===== src/rtl/enc_pkg.sv =====
// Shared definitions for the sequential 8-to-3 encoder.
// Contents:
//   - WIDTH / IDX_W  : default request-vector and index widths
//   - state_t        : FSM state encoding (IDLE, EMIT)
//   - popcount()     : number of set bits in a vector (up to 64 bits wide)
package enc_pkg;

  localparam int WIDTH = 8;
  localparam int IDX_W = $clog2(WIDTH);

  typedef enum logic [0:0] {
    IDLE = 1'b0,
    EMIT = 1'b1
  } state_t;

  // Callers zero-extend their vector to 64 bits, so one function serves any WIDTH.
  function automatic int unsigned popcount(input logic [63:0] v);
    int unsigned cnt;
    cnt = 0;
    for (int i = 0; i < 64; i++) begin
      if (v[i]) cnt++;
    end
    return cnt;
  endfunction

endpackage


===== src/rtl/prio_enc_8_3.sv =====
// Combinational priority encoder.
// Ports:
//   vec  in   WIDTH   request vector
//   idx  out  IDX_W   index of the winning set bit (0 when vec == 0)
//   any  out  1       at least one bit of vec is set
// PRIORITY_HIGH = 0 selects the lowest set index, 1 selects the highest.
module prio_enc_8_3
  import enc_pkg::*;
#(
  parameter int WIDTH         = enc_pkg::WIDTH,
  parameter int IDX_W         = $clog2(WIDTH),
  parameter bit PRIORITY_HIGH = 1'b0
) (
  input  logic [WIDTH-1:0] vec,
  output logic [IDX_W-1:0] idx,
  output logic             any
);

  // Scan so that the preferred bit is visited last and overwrites earlier hits.
  always_comb begin
    idx = '0;
    if (PRIORITY_HIGH) begin
      for (int i = 0; i < WIDTH; i++) begin
        if (vec[i]) idx = IDX_W'(i);
      end
    end else begin
      for (int i = WIDTH - 1; i >= 0; i--) begin
        if (vec[i]) idx = IDX_W'(i);
      end
    end
  end

  assign any = |vec;

endmodule


===== src/rtl/encoder_8_3_seq.sv =====
// Sequential 8-to-3 encoder.
// Captures a multi-hot request vector and emits the index of each set bit, one per
// valid/ready handshake, in priority order.
// Ports:
//   clk        in   1        rising-edge clock
//   rst        in   1        synchronous active-high reset
//   En         in   1        enable; 0 freezes all state and forces valid/done low
//   load       in   1        capture I (accepted only in IDLE)
//   I          in   WIDTH    multi-hot request vector
//   Y          out  IDX_W    index currently offered
//   valid      out  1        Y awaits acceptance
//   ready      in   1        consumer accepts Y on valid & ready at a rising edge
//   busy       out  1        FSM is in EMIT
//   done       out  1        one-cycle pulse once a captured vector is drained
//   remain     out  IDX_W+1  set bits still pending, including the one on Y
//   dbg_state  out  state_t  FSM state for observation
// Handshake: a transfer happens at a rising edge where valid, ready and En are all 1.
// Y, pend and remain are stable while valid=1 and no transfer occurs.
module encoder_8_3_seq
  import enc_pkg::*;
#(
  parameter int WIDTH         = enc_pkg::WIDTH,
  parameter bit PRIORITY_HIGH = 1'b0,
  localparam int IDX_W        = $clog2(WIDTH)
) (
  input  logic             clk,
  input  logic             rst,
  input  logic             En,
  input  logic             load,
  input  logic [WIDTH-1:0] I,
  output logic [IDX_W-1:0] Y,
  output logic             valid,
  input  logic             ready,
  output logic             busy,
  output logic             done,
  output logic [IDX_W:0]   remain,
  output state_t           dbg_state
);

  state_t           state_q, state_d;
  logic [WIDTH-1:0] pend_q, pend_d;
  logic [IDX_W-1:0] y_q, y_d;
  logic             valid_q, valid_d;
  logic             done_q, done_d;
  logic [IDX_W:0]   remain_q, remain_d;

  // Vector the encoder looks at: the freshly loaded I in IDLE, or the pending
  // set with the currently offered bit removed in EMIT. Y is registered, so the
  // encoder must see what pend will hold after this edge.
  logic [WIDTH-1:0] cand;
  logic [IDX_W-1:0] cand_idx;
  logic             cand_any;

  assign cand = (state_q == IDLE) ? I : (pend_q & ~(WIDTH'(1) << y_q));

  prio_enc_8_3 #(
    .WIDTH        (WIDTH),
    .IDX_W        (IDX_W),
    .PRIORITY_HIGH(PRIORITY_HIGH)
  ) u_prio (
    .vec(cand),
    .idx(cand_idx),
    .any(cand_any)
  );

  always_ff @(posedge clk) begin
    if (rst) begin
      state_q  <= IDLE;
      pend_q   <= '0;
      y_q      <= '0;
      valid_q  <= 1'b0;
      done_q   <= 1'b0;
      remain_q <= '0;
    end else begin
      state_q  <= state_d;
      pend_q   <= pend_d;
      y_q      <= y_d;
      valid_q  <= valid_d;
      done_q   <= done_d;
      remain_q <= remain_d;
    end
  end

  always_comb begin
    state_d  = state_q;
    pend_d   = pend_q;
    y_d      = y_q;
    valid_d  = valid_q;
    done_d   = done_q;
    remain_d = remain_q;
    // With En low everything holds, which also keeps a pending done pulse
    // parked until the first enabled edge.
    if (En) begin
      done_d = 1'b0;
      unique case (state_q)
        IDLE: begin
          if (load) begin
            pend_d   = I;
            remain_d = (IDX_W + 1)'(popcount(64'(I)));
            if (cand_any) begin
              state_d = EMIT;
              valid_d = 1'b1;
              y_d     = cand_idx;
            end else begin
              done_d  = 1'b1;
            end
          end
        end
        EMIT: begin
          // load is not examined here, so a load on the final handshake is dropped.
          if (valid_q && ready) begin
            pend_d   = cand;
            remain_d = remain_q - 1'b1;
            if (cand_any) begin
              y_d = cand_idx;
            end else begin
              state_d = IDLE;
              valid_d = 1'b0;
              done_d  = 1'b1;
            end
          end
        end
        default: state_d = IDLE;
      endcase
    end
  end

  assign Y         = y_q;
  assign valid     = valid_q & En;
  assign done      = done_q & En;
  assign busy      = (state_q == EMIT);
  assign remain    = remain_q;
  assign dbg_state = state_q;

endmodule


===== config.mk =====
export PLATFORM = ihp-sg13g2
export DESIGN_NAME = encoder_8_3_seq
export DESIGN_NICKNAME = d
export VERILOG_FILES = /design/src/rtl/enc_pkg.sv /design/src/rtl/prio_enc_8_3.sv /design/src/rtl/encoder_8_3_seq.sv
export SDC_FILE = /design/constraint.sdc
export NUM_CORES = 1
export LEC_CHECK = 0
export ABC_AREA = 1
export BUFFER_PORTS_ARGS = -buffer_cell sg13g2_buf_2
export CAP_MARGIN = 20
export CORE_UTILIZATION = 30
export CTS_BUF_LIST = sg13g2_buf_8
export CTS_CLUSTER_SIZE = 7
export DETAILED_ROUTE_END_ITERATION = 6
export GPL_TIMING_DRIVEN = 0
export SYNTH_ARGS = -nofsm -noshare
export SYNTH_HDL_FRONTEND = slang
export SYNTH_SLANG_ARGS = --single-unit

===== constraint.sdc =====
create_clock -name clk -period 1.78 [get_ports clk]
set_clock_uncertainty 0.1 [all_clocks]
set_input_delay 0.089 -clock clk [delete_from_list [all_inputs] [get_ports clk]]
set_output_delay 0.089 -clock clk [all_outputs]
set_load 0.03 [all_outputs]

# Yosys cells after proc, flatten, opt, wreduce, memory -nomap -nowiden
# Cells that the tools add are included.
[totals]
word_cells = 89
register_bits = 18
out_inout_bits = 11
inputBits = 13
[classes]
muxes = 61
n_bitwise = 5
n_eq_ne = 4
n_shift = 1
n_addsub = 8
n_reduce_logical = 4
[ops]
columns = ["op", "n"]
rows = [
  ["2-to-1 mux 4 bit", 30],
  ["2-to-1 mux 3 bit", 11],
  ["adder 4 x 1 -> 4 bit, second input constant", 7],
  ["2-to-1 mux 8 bit", 3],
  ["case mux 8 bit (2 select lines)", 1],
  ["2-to-1 mux 1 bit", 11],
  ["AND 8 bit", 1],
  ["NOT 8 bit", 1],
  ["case mux 4 bit (2 select lines)", 1],
  ["OR reduction 8 bit", 1],
  ["left shift 1 x 3 -> 8 bit, first input constant", 1],
  ["inequality test 2 bit, second input constant", 3],
  ["case mux 1 bit (2 select lines)", 3],
  ["case mux 3 bit (2 select lines)", 1],
  ["AND reduction 5 bit", 1],
  ["subtractor 4 x 1 -> 4 bit, second input constant", 1],
  ["AND reduction 3 bit", 1],
  ["AND 1 bit", 2],
  ["inequality test 2 x 1 -> 1 bit, second input constant", 1],
  ["logical AND 1 bit", 1],
  ["NOT 1 bit", 1],
]

# Depth between registers and ports, before layout
# Gate-level depths: netlist of run 1.
[depth]
word_depth = 38
ltp_mapped = 18
depth_no_buf = 18

# By module
# A second synthesis of run 1 with hierarchy kept.
[unflattened]
cells_unflattened = 203
area_unflattened_um2 = 2441.8
[modules_own_cells]
columns = ["mod", "instances", "area_each_um2", "seq_area_each_um2", "cells_each"]
rows = [
  ["encoder_8_3_seq", 1, 2236.8, 881.8, 182],
  ["prio_enc_8_3", 1, 205.0, 0.0, 21],
]

# Least setup slack after synthesis of run 1
# OpenSTA, ideal clock, no wires.
[synth_timing]
path_kind = "reg2reg"
startpoint = "register state_q, in the netlist busy"
endpoint = "register valid_q"
path_slack_ns = 0.396
arrival_time_ns = 1.160
path_stages_with_launch = 12
setup_time_ns = 0.124
period_less_slack_ns = 1.384
path_cell_list = "dfrbpq_1 > buf_2 > nand2_1 > inv_1 > a22oi_1 > nand2_1 > nor2_1 > nand2_1 > o21ai_1 > nand2_1 > a21o_1 > a21oi_1"
[synth_via]
elab_chain_cells = 4
elab_cells_between_ends = 9
cone_classes = "eq/ne: 4; mux: 2; bitwise: 1; reduce/logical: 2"
[synth_lines]
columns = ["element", "line", "text"]
rows = [
  ["start: declaration", "encoder_8_3_seq.sv:40", "state_t state_q, state_d;"],
  ["start signal: assignment", "encoder_8_3_seq.sv:75", "state_q <= state_d;"],
  ["2-to-1 mux 8 bit", "encoder_8_3_seq.sv:54", "assign cand = (state_q == IDLE) ? I : (pend_q & ~(WIDTH'(1) << y_q));"],
  ["OR reduction 8 bit", "prio_enc_8_3.sv:33", "assign any = |vec;"],
  ["inequality test 2 bit (no line)", "--", ""],
  ["AND reduction 5 bit (no line)", "--", ""],
  ["end signal: assignment", "encoder_8_3_seq.sv:78", "valid_q <= valid_d;"],
  ["end: declaration", "encoder_8_3_seq.sv:43", "logic valid_q, valid_d;"],
]
# Several ways; a longest one is shown, not always the timed one.
# A chain may end at the register's enable or synchronous reset.

# Final worst setup path of run 1
[layout_timing]
startpoint = "register state_q, in the netlist busy"
endpoint = "register pend_q[5]"
[layout_via]
elab_chain_cells = 3
elab_cells_between_ends = 7
cone_classes = "eq/ne: 2; mux: 3; bitwise: 1; reduce/logical: 1"
[layout_lines]
columns = ["element", "line", "text"]
rows = [
  ["2-to-1 mux 8 bit or NOT 1 bit (tied branches)", "--", ""],
  ["2-to-1 mux 8 bit or inequality test 2 bit (tied branches)", "--", ""],
  ["case mux 8 bit (2 select lines) or AND reduction 3 bit (tied branches)", "--", ""],
  ["end signal: assignment", "encoder_8_3_seq.sv:76", "pend_q <= pend_d;"],
  ["end: declaration", "encoder_8_3_seq.sv:41", "logic [WIDTH-1:0] pend_q, pend_d;"],
]
# Several ways; a longest one is shown, not always the timed one. The select of a mux whose other input is x is not followed.

==> out/qor.yml, run 1 <==
run_status:
  status: "completed"
placement:
  numPortBuffers: 23
  dpl.hpwl_mm: 3.86
  gp_congestion: 0.462
  dp.cells: 242
synth:
  synth_cell_types: 22
  yosysWarnings: 1
  syn-instance-count: 195
  seq_area_frac_synth: 0.375
  synth.avg_cell_area_um2: 12.1
  synth_area_um2: 2350
  synth.ff_latch_count: 18
detailed_routing:
  wirelength_mm: 4.90
  drc: 0
  viasPerCell: 5.50
  detail_route.first_pass.iterations: 4
  antenna_left: 0
  wl_per_cell_um: 19.7
  drt_iter0_drc: 83
  via_count: 1370
global_route:
  antenna_found_initial: 0
  grt_pass1_vias: 1394
  grt_start_max_net_pins: 9
  grtUsageTotal: 0.0469
  grt_pass1_wl_mm: 8.11
  overflow: 0
layout:
  area_growth_pct: 22.9
  num-nets-final: 262
  fillers: 531
  drive_gt1_frac: 0.201
  final_cells: 249
  multi_input_area_um2: 1240
  seq_area_um2: 884
  layout_commonest_cell: "nand2_1"
  layout_common_cells: "nand2_1 (36), inv_1 (33), buf_2 (29)"
  n_antenna_cell: 0
power:
  power.density_nw_per_um2: 385
  finalPower_uw: 1110
  p_leak_uw: 0.302
  peakVddDrop_mv: 3.49
die:
  fp-row-count: 23
  die-area_um2: 15300
  core-area_um2: 7640
  die_x_um: 124
  nWellTaps: 0
  io_pins: 24
  start_util: 0.308
  dieHeight_um: 124
sta:
  fin_setup_tns_ns: 0
  finalCriticalPeriod_ns: 1.60
  max-slew-margin-rel: 0.920
  tightest_slew_ns: 0.199
  timing.fmax_mhz: 623
  finalCritPeriodShare: 0.901
  drv_fanout: 0
  slew_violations: 0
  hold_viol: 0
  setup_viol: 0
  rsz0062_at_grt: "no"
clock_tree:
  insertion_delay_ns: 0.14
  cts_buffers: 5
  h-tree-depth: 2
  cts_tree: "built"
  clk_pin_slew_ns: 0.03
  numClockSinks: 18
  root_buffer: "buf_8"
  clockBufferDepth: 2
setup_path:
  cpLargestDelayFamily: "buffers and inverters"
  crit_required_ns: 1.69
  arrival_ns: 1.52
  path_class: "reg2reg"
  worstPathCellList: "inv_2 > buf_4 > buf_2 > buf_2 > nand2_1 > o21ai_1 > nand2_2 > buf_2 > inv_1 > buf_1 > buf_4 > o21ai_1 > a21oi_1"
  path_max_fanout: 8
  slowest_stage: "dfrbpq_2"
  startpoint_type: "flop"
  max_stage_delay_ns: 0.21
  critPathBufInv: 8
  crit_top_cell: "buf_2"
  end_kind: "flop"
run:
  maxCapViolations: 0
worst_hold_path:
  hold_class: "in2reg"
## state kept, by name (all words and copies together) (netlist names)
signal,count
pend_q,8
remain,4
Y,3
busy,1
done_q,1
valid_q,1
## through the flow
step / setup slack (ns) / area [um^2] / hold slack [ns] / utilization
after floorplan: 0.396 / 2480 / 0.0389 / -
after global placement: 0.253 / 2690 / 0.163 / 0.352
after detailed placement: -0.133 / 2740 / 0.161 / 0.358
after CTS: 0.0558 / 2870 / 0.0111 / 0.376
after global routing: 0.0135 / 2890 / 0.0121 / 0.379
final: 0.176 / 2890 / 0.0102 / 0.379
## area by class of cell
cell class	instances	area share
Multi-Input combinational cell	137	0.428
Clock inverter	2	0.00376
Sequential cell	18	0.306
Tie cell	18	0.0452
Clock buffer	5	0.0408
Inverter	33	0.0634
Timing Repair Buffer	30	0.0972
Buffer	6	0.0163
## cell usage after synthesis, drive strengths merged
cell type	number	area, um^2
a21o	1	12.7
a21oi	25	238
a221oi	1	14.5
a22oi	9	97.6
buf	6	47.2
dfrbpq	18	882
inv	33	183
nand2	44	345
nand2b	5	45.4
nand3	18	163
nand3b	1	12.7
nor2	8	58.1
nor2b	3	30.8
o21ai	19	172
tiehi	1	7.26
xnor2	2	29.0
xor2	1	14.5
## power breakdown
group | switching (uW) | internal (uW) | total (uW)
logic | 118 | 72.0 | 190
clock network | 116 | 210 | 326
registers | 15.4 | 581 | 597
total | 249 | 863 | 1110
## timing repair
action,4_1_cts,5_1_grt
endpoints found under the setup margin,9,12
hold buffers,0,0
setup buffers,0,0
gates resized for setup,3,7
gates cloned,0,0
## per-layer routing
metal / wire length (um) / global-route usage
Metal2: 2660 / 0.127
Metal3: 1980 / 0.0670
Metal4: 265 / 0.00123
Metal5: 0 / 0
## worst paths after layout
path	cells past startpoint	to	startpoint	slack (ns)
setup / recovery	13	pend_q[5]	busy	0.18
hold / removal	2	remain[3]	rst	0.01
setup reg to reg	13	pend_q[5]	busy	0.18
hold reg to reg	2	valid_q	valid_q	0.21
## cells by family after synthesis
| kind of cell | share of synthesized area |
|---|---|
| AOI/OAI and AO/OA | 0.227 |
| xor gates and xnor gates | 0.0185 |
| buffers and inverters | 0.0979 |
| DFF | 0.375 |
| other | 0.00308 |
| and+or+nand+nor | 0.278 |
Note: power is estimated with default switching activity, not from simulation.
==> run 2: changes to the inputs <==
CELL_PAD_IN_SITES_DETAIL_PLACEMENT = 1   (was unset)
CELL_PAD_IN_SITES_GLOBAL_PLACEMENT = 2   (was unset)
PLACE_DENSITY_LB_ADDON = 0.1   (was unset)
==> out/qor.yml, run 2 (synthesis results as in run 1) <==
placement:
  gp_congestion: 0.467  # +0.97%
  dpl-instance-area_um2: 2740  # unchanged
  post-place-ws_ns: -0.190  # -0.0573 ns
  numPortBuffers: 23  # unchanged
  dpl.hpwl_mm: 4.65  # +21%
setup_path:
  arrival_ns: 1.52  # about the same
  startpoint_type: "flop"
  r2r_slack_ns: 0.17  # about the same
  path_class: "reg2reg"
  timing.rr.start: "busy"
  path_max_fanout: 8  # unchanged
  crit_required_ns: 1.69  # about the same
  end_kind: "flop"
  critPathLaunch: "busy"
clock_tree:
  insertion_delay_ns: 0.14  # about the same
  cts_tree: "built"
  h-tree-depth: 2  # unchanged
  root_buffer: "buf_8"
  cts_hold_buf: 0  # unchanged
  clockBufferDepth: 2  # unchanged
  numClockSinks: 18  # unchanged
  cts_buffers: 5  # unchanged
  clk_pin_slew_ns: 0.03  # about the same
detailed_routing:
  drc: 0  # unchanged
  wirelength_mm: 5.61  # +15%
  viasPerCell: 5.39  # -2.1%
  via_count: 1352  # -1.3%
  drt_iter0_drc: 59  # -29%
  antenna_left: 0  # unchanged
  detail_route.first_pass.iterations: 4  # unchanged
  wl_per_cell_um: 22.4  # +14%
global_route:
  grtUsageTotal: 0.0522  # +0.00527
  grt_pass1_wl_mm: 9.11  # +12%
  overflow: 0  # unchanged
  antenna_found_initial: 0  # unchanged
  grt_start_max_net_pins: 9  # unchanged
  grt_pass1_vias: 1469  # +5.4%
layout:
  area_growth_pct: 24.7
  num-nets-final: 264  # +0.76%
  fillers: 591  # +11%
  regMostFlops: "pend_q"
  layout_commonest_cell: "nand2_1"
  n_antenna_cell: 0  # unchanged
  utilization: 0.384  # +0.00570
  drive_gt1_frac: 0.215  # +0.0143
  final_area_um2: 2940  # +1.5%
  layout_common_cells: "nand2_1 (36), inv_1 (33), buf_2 (31)"
  largest_reg_flops: 8  # unchanged
sta:
  max-slew-margin-rel: 0.914  # -0.00645
  slew_violations: 0  # unchanged
  rsz0062_at_grt: "no"
  finalCriticalPeriod_ns: 1.61  # +0.00709 ns
  setup_slack_ns: 0.168  # -0.00709 ns
  timing.fmax_mhz: 621  # -0.44%
  hold_viol: 0  # unchanged
  tightest_slew_ns: 0.216  # +0.0162 ns
  finalCritPeriodShare: 0.905  # +0.00398
  setup_viol: 0  # unchanged
  drv_fanout: 0  # unchanged
worst_hold_path:
  hold_class: "in2reg"
  min_from: "rst"
die:
  core-area_um2: 7640  # unchanged
  die_x_um: 124  # unchanged
  start_util: 0.308  # unchanged
  nWellTaps: 0  # unchanged
  die-area_um2: 15300  # unchanged
  io_pins: 24  # unchanged
  dieHeight_um: 124  # unchanged
  fp-row-count: 23  # unchanged
run_status:
  status: "completed"
power:
  power.density_nw_per_um2: 383  # -0.51%
  peakVddDrop_mv: 3.50  # +0.53%
  p_leak_uw: 0.280  # -7.2%
run:
  maxCapViolations: 0  # unchanged
-- run 2: changes by cell type in the layout (fill, tap and decap cells not counted), sizes merged --
| cell | before | now |
|---|---|---|
| buf | 41 | 43 |
-- run 2: metal layers --
layer	wire length (um)	track usage
Metal2	3090	0.137
Metal4	107	0
Metal5	0	0
Metal3	2410	0.0794
-- run 2: worst paths after layout --
path                                  end  cells past startpoint
worst max-delay path            pend_q[5]                     13
worst min-delay path            remain[3]                      2
worst max register to register  pend_q[5]                     13
worst min register to register    valid_q                      2
-- run 2: final cells by class --
class | instances | area [um^2] | share of cell area
Clock buffer | 5 | 118 | 0.0402
Timing Repair Buffer | 32 | 314 | 0.107
Buffer | 6 | 50.8 | 0.0173
Inverter | 33 | 183 | 0.0624
Sequential cell | 18 | 884 | 0.301
Clock inverter | 2 | 10.9 | 0.00371
Multi-Input combinational cell | 137 | 1240 | 0.424
Tie cell | 18 | 131 | 0.0445
-- run 2: worst max-delay path, stage by stage, from the launching register on --
cell	delay, ns
dfrbpq_2	0.21
inv_2	0.04
buf_2	0.12
buf_2	0.11
buf_2	0.13
nand2_1	0.09
o21ai_1	0.07
nand2_2	0.07
buf_2	0.13
inv_1	0.05
buf_2	0.11
buf_8	0.10
o21ai_1	0.07
a21oi_1	0.09
-- run 2: where the power goes --
group / total, uW / switching, uW / internal (uW)
Combinational: 202 / 126 / 76.4
Clock: 325 / 115 / 210
Sequential: 596 / 15.2 / 581
-- run 2: repair_timing --
item | 4_1_cts | 5_1_grt
pin swaps | 0 | 2
setup buffers | 0 | 2
endpoints found under the setup margin | 10 | 13
gates resized for setup | 4 | 12
-- run 2: through the flow --
| step | hold slack [ns] | std cells | power [uW] | setup TNS (ns) |
|---|---|---|---|---|
| floorplan | 0.0389 | 212 | 726 | 0 |
| global placement | 0.159 | 235 | 782 | 0 |
| detailed placement | 0.155 | 242 | 793 | -1.79 |
| CTS | 0.00473 | 249 | 1120 | 0 |
| global route | 0.00792 | 251 | 1180 | 0 |
| finish | 0.00308 | 251 | 1120 | 0 |
==> run 3: changes to the inputs <==
SYNTH_HIERARCHICAL = 1   (was unset)
==> out/qor.yml, run 3 <==
run_status:
  status: "completed"
synth:
  synth_most_common_cell: "inv_1"
  synth_area_um2: 2440  # +3.8%
  synth-main-ff-cell: "dfrbpq_1"
  synth_area_leaders: "dfrbpq_1 (36%), inv_1 (9.4%), a21oi_1 (8.5%), nand2_1 (7.4%), nand3_1 (7.1%)"
  synth_commonest_cells: "inv_1 (42), nand2_1 (25), a21oi_1 (23), nand3_1 (19)"
  seq_area_frac_synth: 0.361  # -0.0136
  synth.avg_cell_area_um2: 12.0  # -0.31%
  netlist.area_leader.share: 0.361  # -0.0136
  synth_cell_types: 25  # +14%
  syn-instance-count: 203  # +4.1%
  synth.ff_latch_count: 18  # unchanged
  yosysWarnings: 4  # +3
  synth_top_area_cell: "dfrbpq_1"
setup_path:
  arrival_ns: 1.53  # about the same
  max_stage_delay_ns: 0.23  # +0.02 ns
  cpLargestDelayFamily: "buffers and inverters"
  critPathBufInv: 5  # -3
  end_kind: "flop"
  path_max_fanout: 8  # unchanged
  worstPathCellList: "inv_2 > buf_1 > buf_2 > a22oi_1 > inv_2 > nor4_2 > nand2_2 > inv_1 > nand3_1 > o21ai_1 > a21oi_1"
  path_class: "reg2reg"
  crit_required_ns: 1.70  # about the same
  crit_top_cell: "inv_2"
  startpoint_type: "flop"
  slowest_stage: "dfrbpq_2"
detailed_routing:
  drt_iter0_drc: 38  # -36%
  detail_route.first_pass.iterations: 4  # unchanged
  viasPerCell: 5.38  # -0.21%
  highest_layer: "Metal4"
  antenna_left: 0  # unchanged
  wirelength_mm: 5.54  # -1.2%
  wl_per_cell_um: 21.6  # -3.2%
  metal4WireLength_um: 136  # +27%
  via_count: 1376  # +1.8%
  drc: 0  # unchanged
  dr_wl_metal3_mm: 2.39  # -0.79%
  wl_metal2_mm: 3.01  # -2.6%
sta:
  slew_violations: 0  # unchanged
  setup_slack_ns: 0.164  # -0.00419 ns
  tightest_slew_ns: 0.211  # -0.00482 ns
  timing.fmax_mhz: 619  # -0.26%
  drv_fanout: 0  # unchanged
  finalCriticalPeriod_ns: 1.62  # +0.00419 ns
  max-slew-margin-rel: 0.916  # +0.00193
  setup_viol: 0  # unchanged
  hold_viol: 0  # unchanged
  timing.hold.ws_ns: 0.0463  # +0.0433 ns
  rsz0062_at_grt: "no"
  finalCritPeriodShare: 0.908  # +0.00235
clock_tree:
  cts_tree: "built"
  cts_buffers: 5  # unchanged
  root_buffer: "buf_8"
  insertion_delay_ns: 0.14  # about the same
  clockBufferDepth: 2  # unchanged
  postCtsSetupBuffers: 0  # unchanged
  numClockSinks: 18  # unchanged
  clk_pin_slew_ns: 0.03  # about the same
  h-tree-depth: 2  # unchanged
layout:
  drive_gt1_frac: 0.219  # +0.00361
  regMostFlops: "pend_q"
  largest_reg_flops: 8  # unchanged
  layout_commonest_cell: "inv_1"
  final_cells: 256  # +2.0%
  num-nets-final: 269  # +1.9%
  area_growth_pct: 21.5
  seq_area_um2: 884  # unchanged
  n_antenna_cell: 0  # unchanged
  layout_common_cells: "inv_1 (42), buf_2 (25), nand2_1 (24)"
  multi_input_area_um2: 1270  # +2.0%
  fillers: 619  # +4.7%
die:
  dieHeight_um: 125  # +1.3%
  fp-row-count: 23  # unchanged
  io_pins: 24  # unchanged
  start_util: 0.313  # +0.00480
  nWellTaps: 0  # unchanged
  die-area_um2: 15700  # +2.7%
  core-area_um2: 7800  # +2.2%
  die_x_um: 125  # +1.3%
power:
  switching_share: 0.235  # +0.00791
  power.density_nw_per_um2: 383  # about the same
  power_frac_clock: 0.293  # +0.004
  peakVddDrop_mv: 4.77  # +36%
  p_leak_uw: 0.285  # +1.6%
  intPower_uw: 868  # about the same
  switching_power_uw: 267  # +4.6%
  power_frac_seq: 0.527  # -0.004
  p_comb_frac: 0.180  # about the same
global_route:
  grt_pass1_vias: 1482  # +0.88%
  grt_start_max_net_pins: 9  # unchanged
  overflow: 0  # unchanged
  grt_pass1_wl_mm: 8.86  # -2.8%
  antenna_found_initial: 0  # unchanged
  grtUsageTotal: 0.0516  # -0.000607
placement:
  dpl.hpwl_mm: 4.62  # -0.66%
  gp_congestion: 0.482  # +3.4%
  post-place-ws_ns: -0.0773  # +0.113 ns
  numPortBuffers: 23  # unchanged
  dp.cells: 248  # +2.5%
run:
  maxCapViolations: 0  # unchanged
worst_hold_path:
  hold_class: "in2reg"
run 3: final cells by class:
| type | count | area share |
|---|---|---|
| repair buffers | 29 | 0.0892 |
| clock buffers | 5 | 0.0397 |
| clock inverters | 2 | 0.00367 |
| tie cells | 18 | 0.0440 |
| flip-flops and latches | 18 | 0.298 |
| inverters | 44 | 0.0831 |
| plain buffers | 6 | 0.0147 |
| multi-input cells | 134 | 0.428 |
run 3: cell families after synthesis:
group / count (synthesis) / share of synthesized area
XOR/XNOR: 3 / 0.0178
AND/OR/NAND/NOR: 78 / 0.291
flip-flops: 18 / 0.361
AO/OA/AOI/OAI: 53 / 0.210
other: 1 / 0.00297
buffers and inverters: 50 / 0.117
run 3: routing by layer:
| metal | GRT usage | vias up |
|---|---|---|
| Metal5 | 0 | - |
| Metal4 | 0.00457 | 0 |
| Metal3 | 0.0815 | 16 |
| Metal2 | 0.126 | 599 |
| Metal1 | - | 761 |
run 3: path summary, 6_finish.rpt:
path / depth (start not counted) / endpoint / startpoint / slack, ns
max: 11 / busy / busy / 0.16
min: 3 / busy / load / 0.05
max reg2reg: 11 / busy / busy / 0.16
min reg2reg: 2 / done_q / done_q / 0.23
run 3: power groups by stage:
stage / clock network [uW] / registers (uW) / logic, uW
after floorplan: 0 / 609 / 131
after global placement: 0 / 602 / 199
after detailed placement: 0 / 603 / 203
after CTS: 344 / 599 / 206
after global routing: 364 / 601 / 229
final: 333 / 599 / 205
run 3: timing repair:
item | CTS | global route
setup endpoints to repair | 5 | 6
gates cloned | 0 | 0
gates resized for setup | 2 | 4
endpoints found under the hold margin | 1 | 0
hold buffers | 1 | 0
run 3: tightest hold or removal path, delay by kind of cell:
kind | cells | cell delay (ns)
AO/OA/AOI/OAI | 1 | 0.06
AND/OR/NAND/NOR | 1 | 0.04
buffers and inverters | 1 | 0.06
run 3: through the flow:
stage	total power [uW]	instance area, um^2	util	setup TNS, ns
3_3_place_gp	802	2770	0.355	-0.0762
6_report	1140	2970	0.380	0
5_1_grt	1190	2970	0.380	0
3_5_place_dp	806	2810	0.360	-0.253
2_1_floorplan	740	2570	-	0
4_1_cts	1150	2960	0.379	0
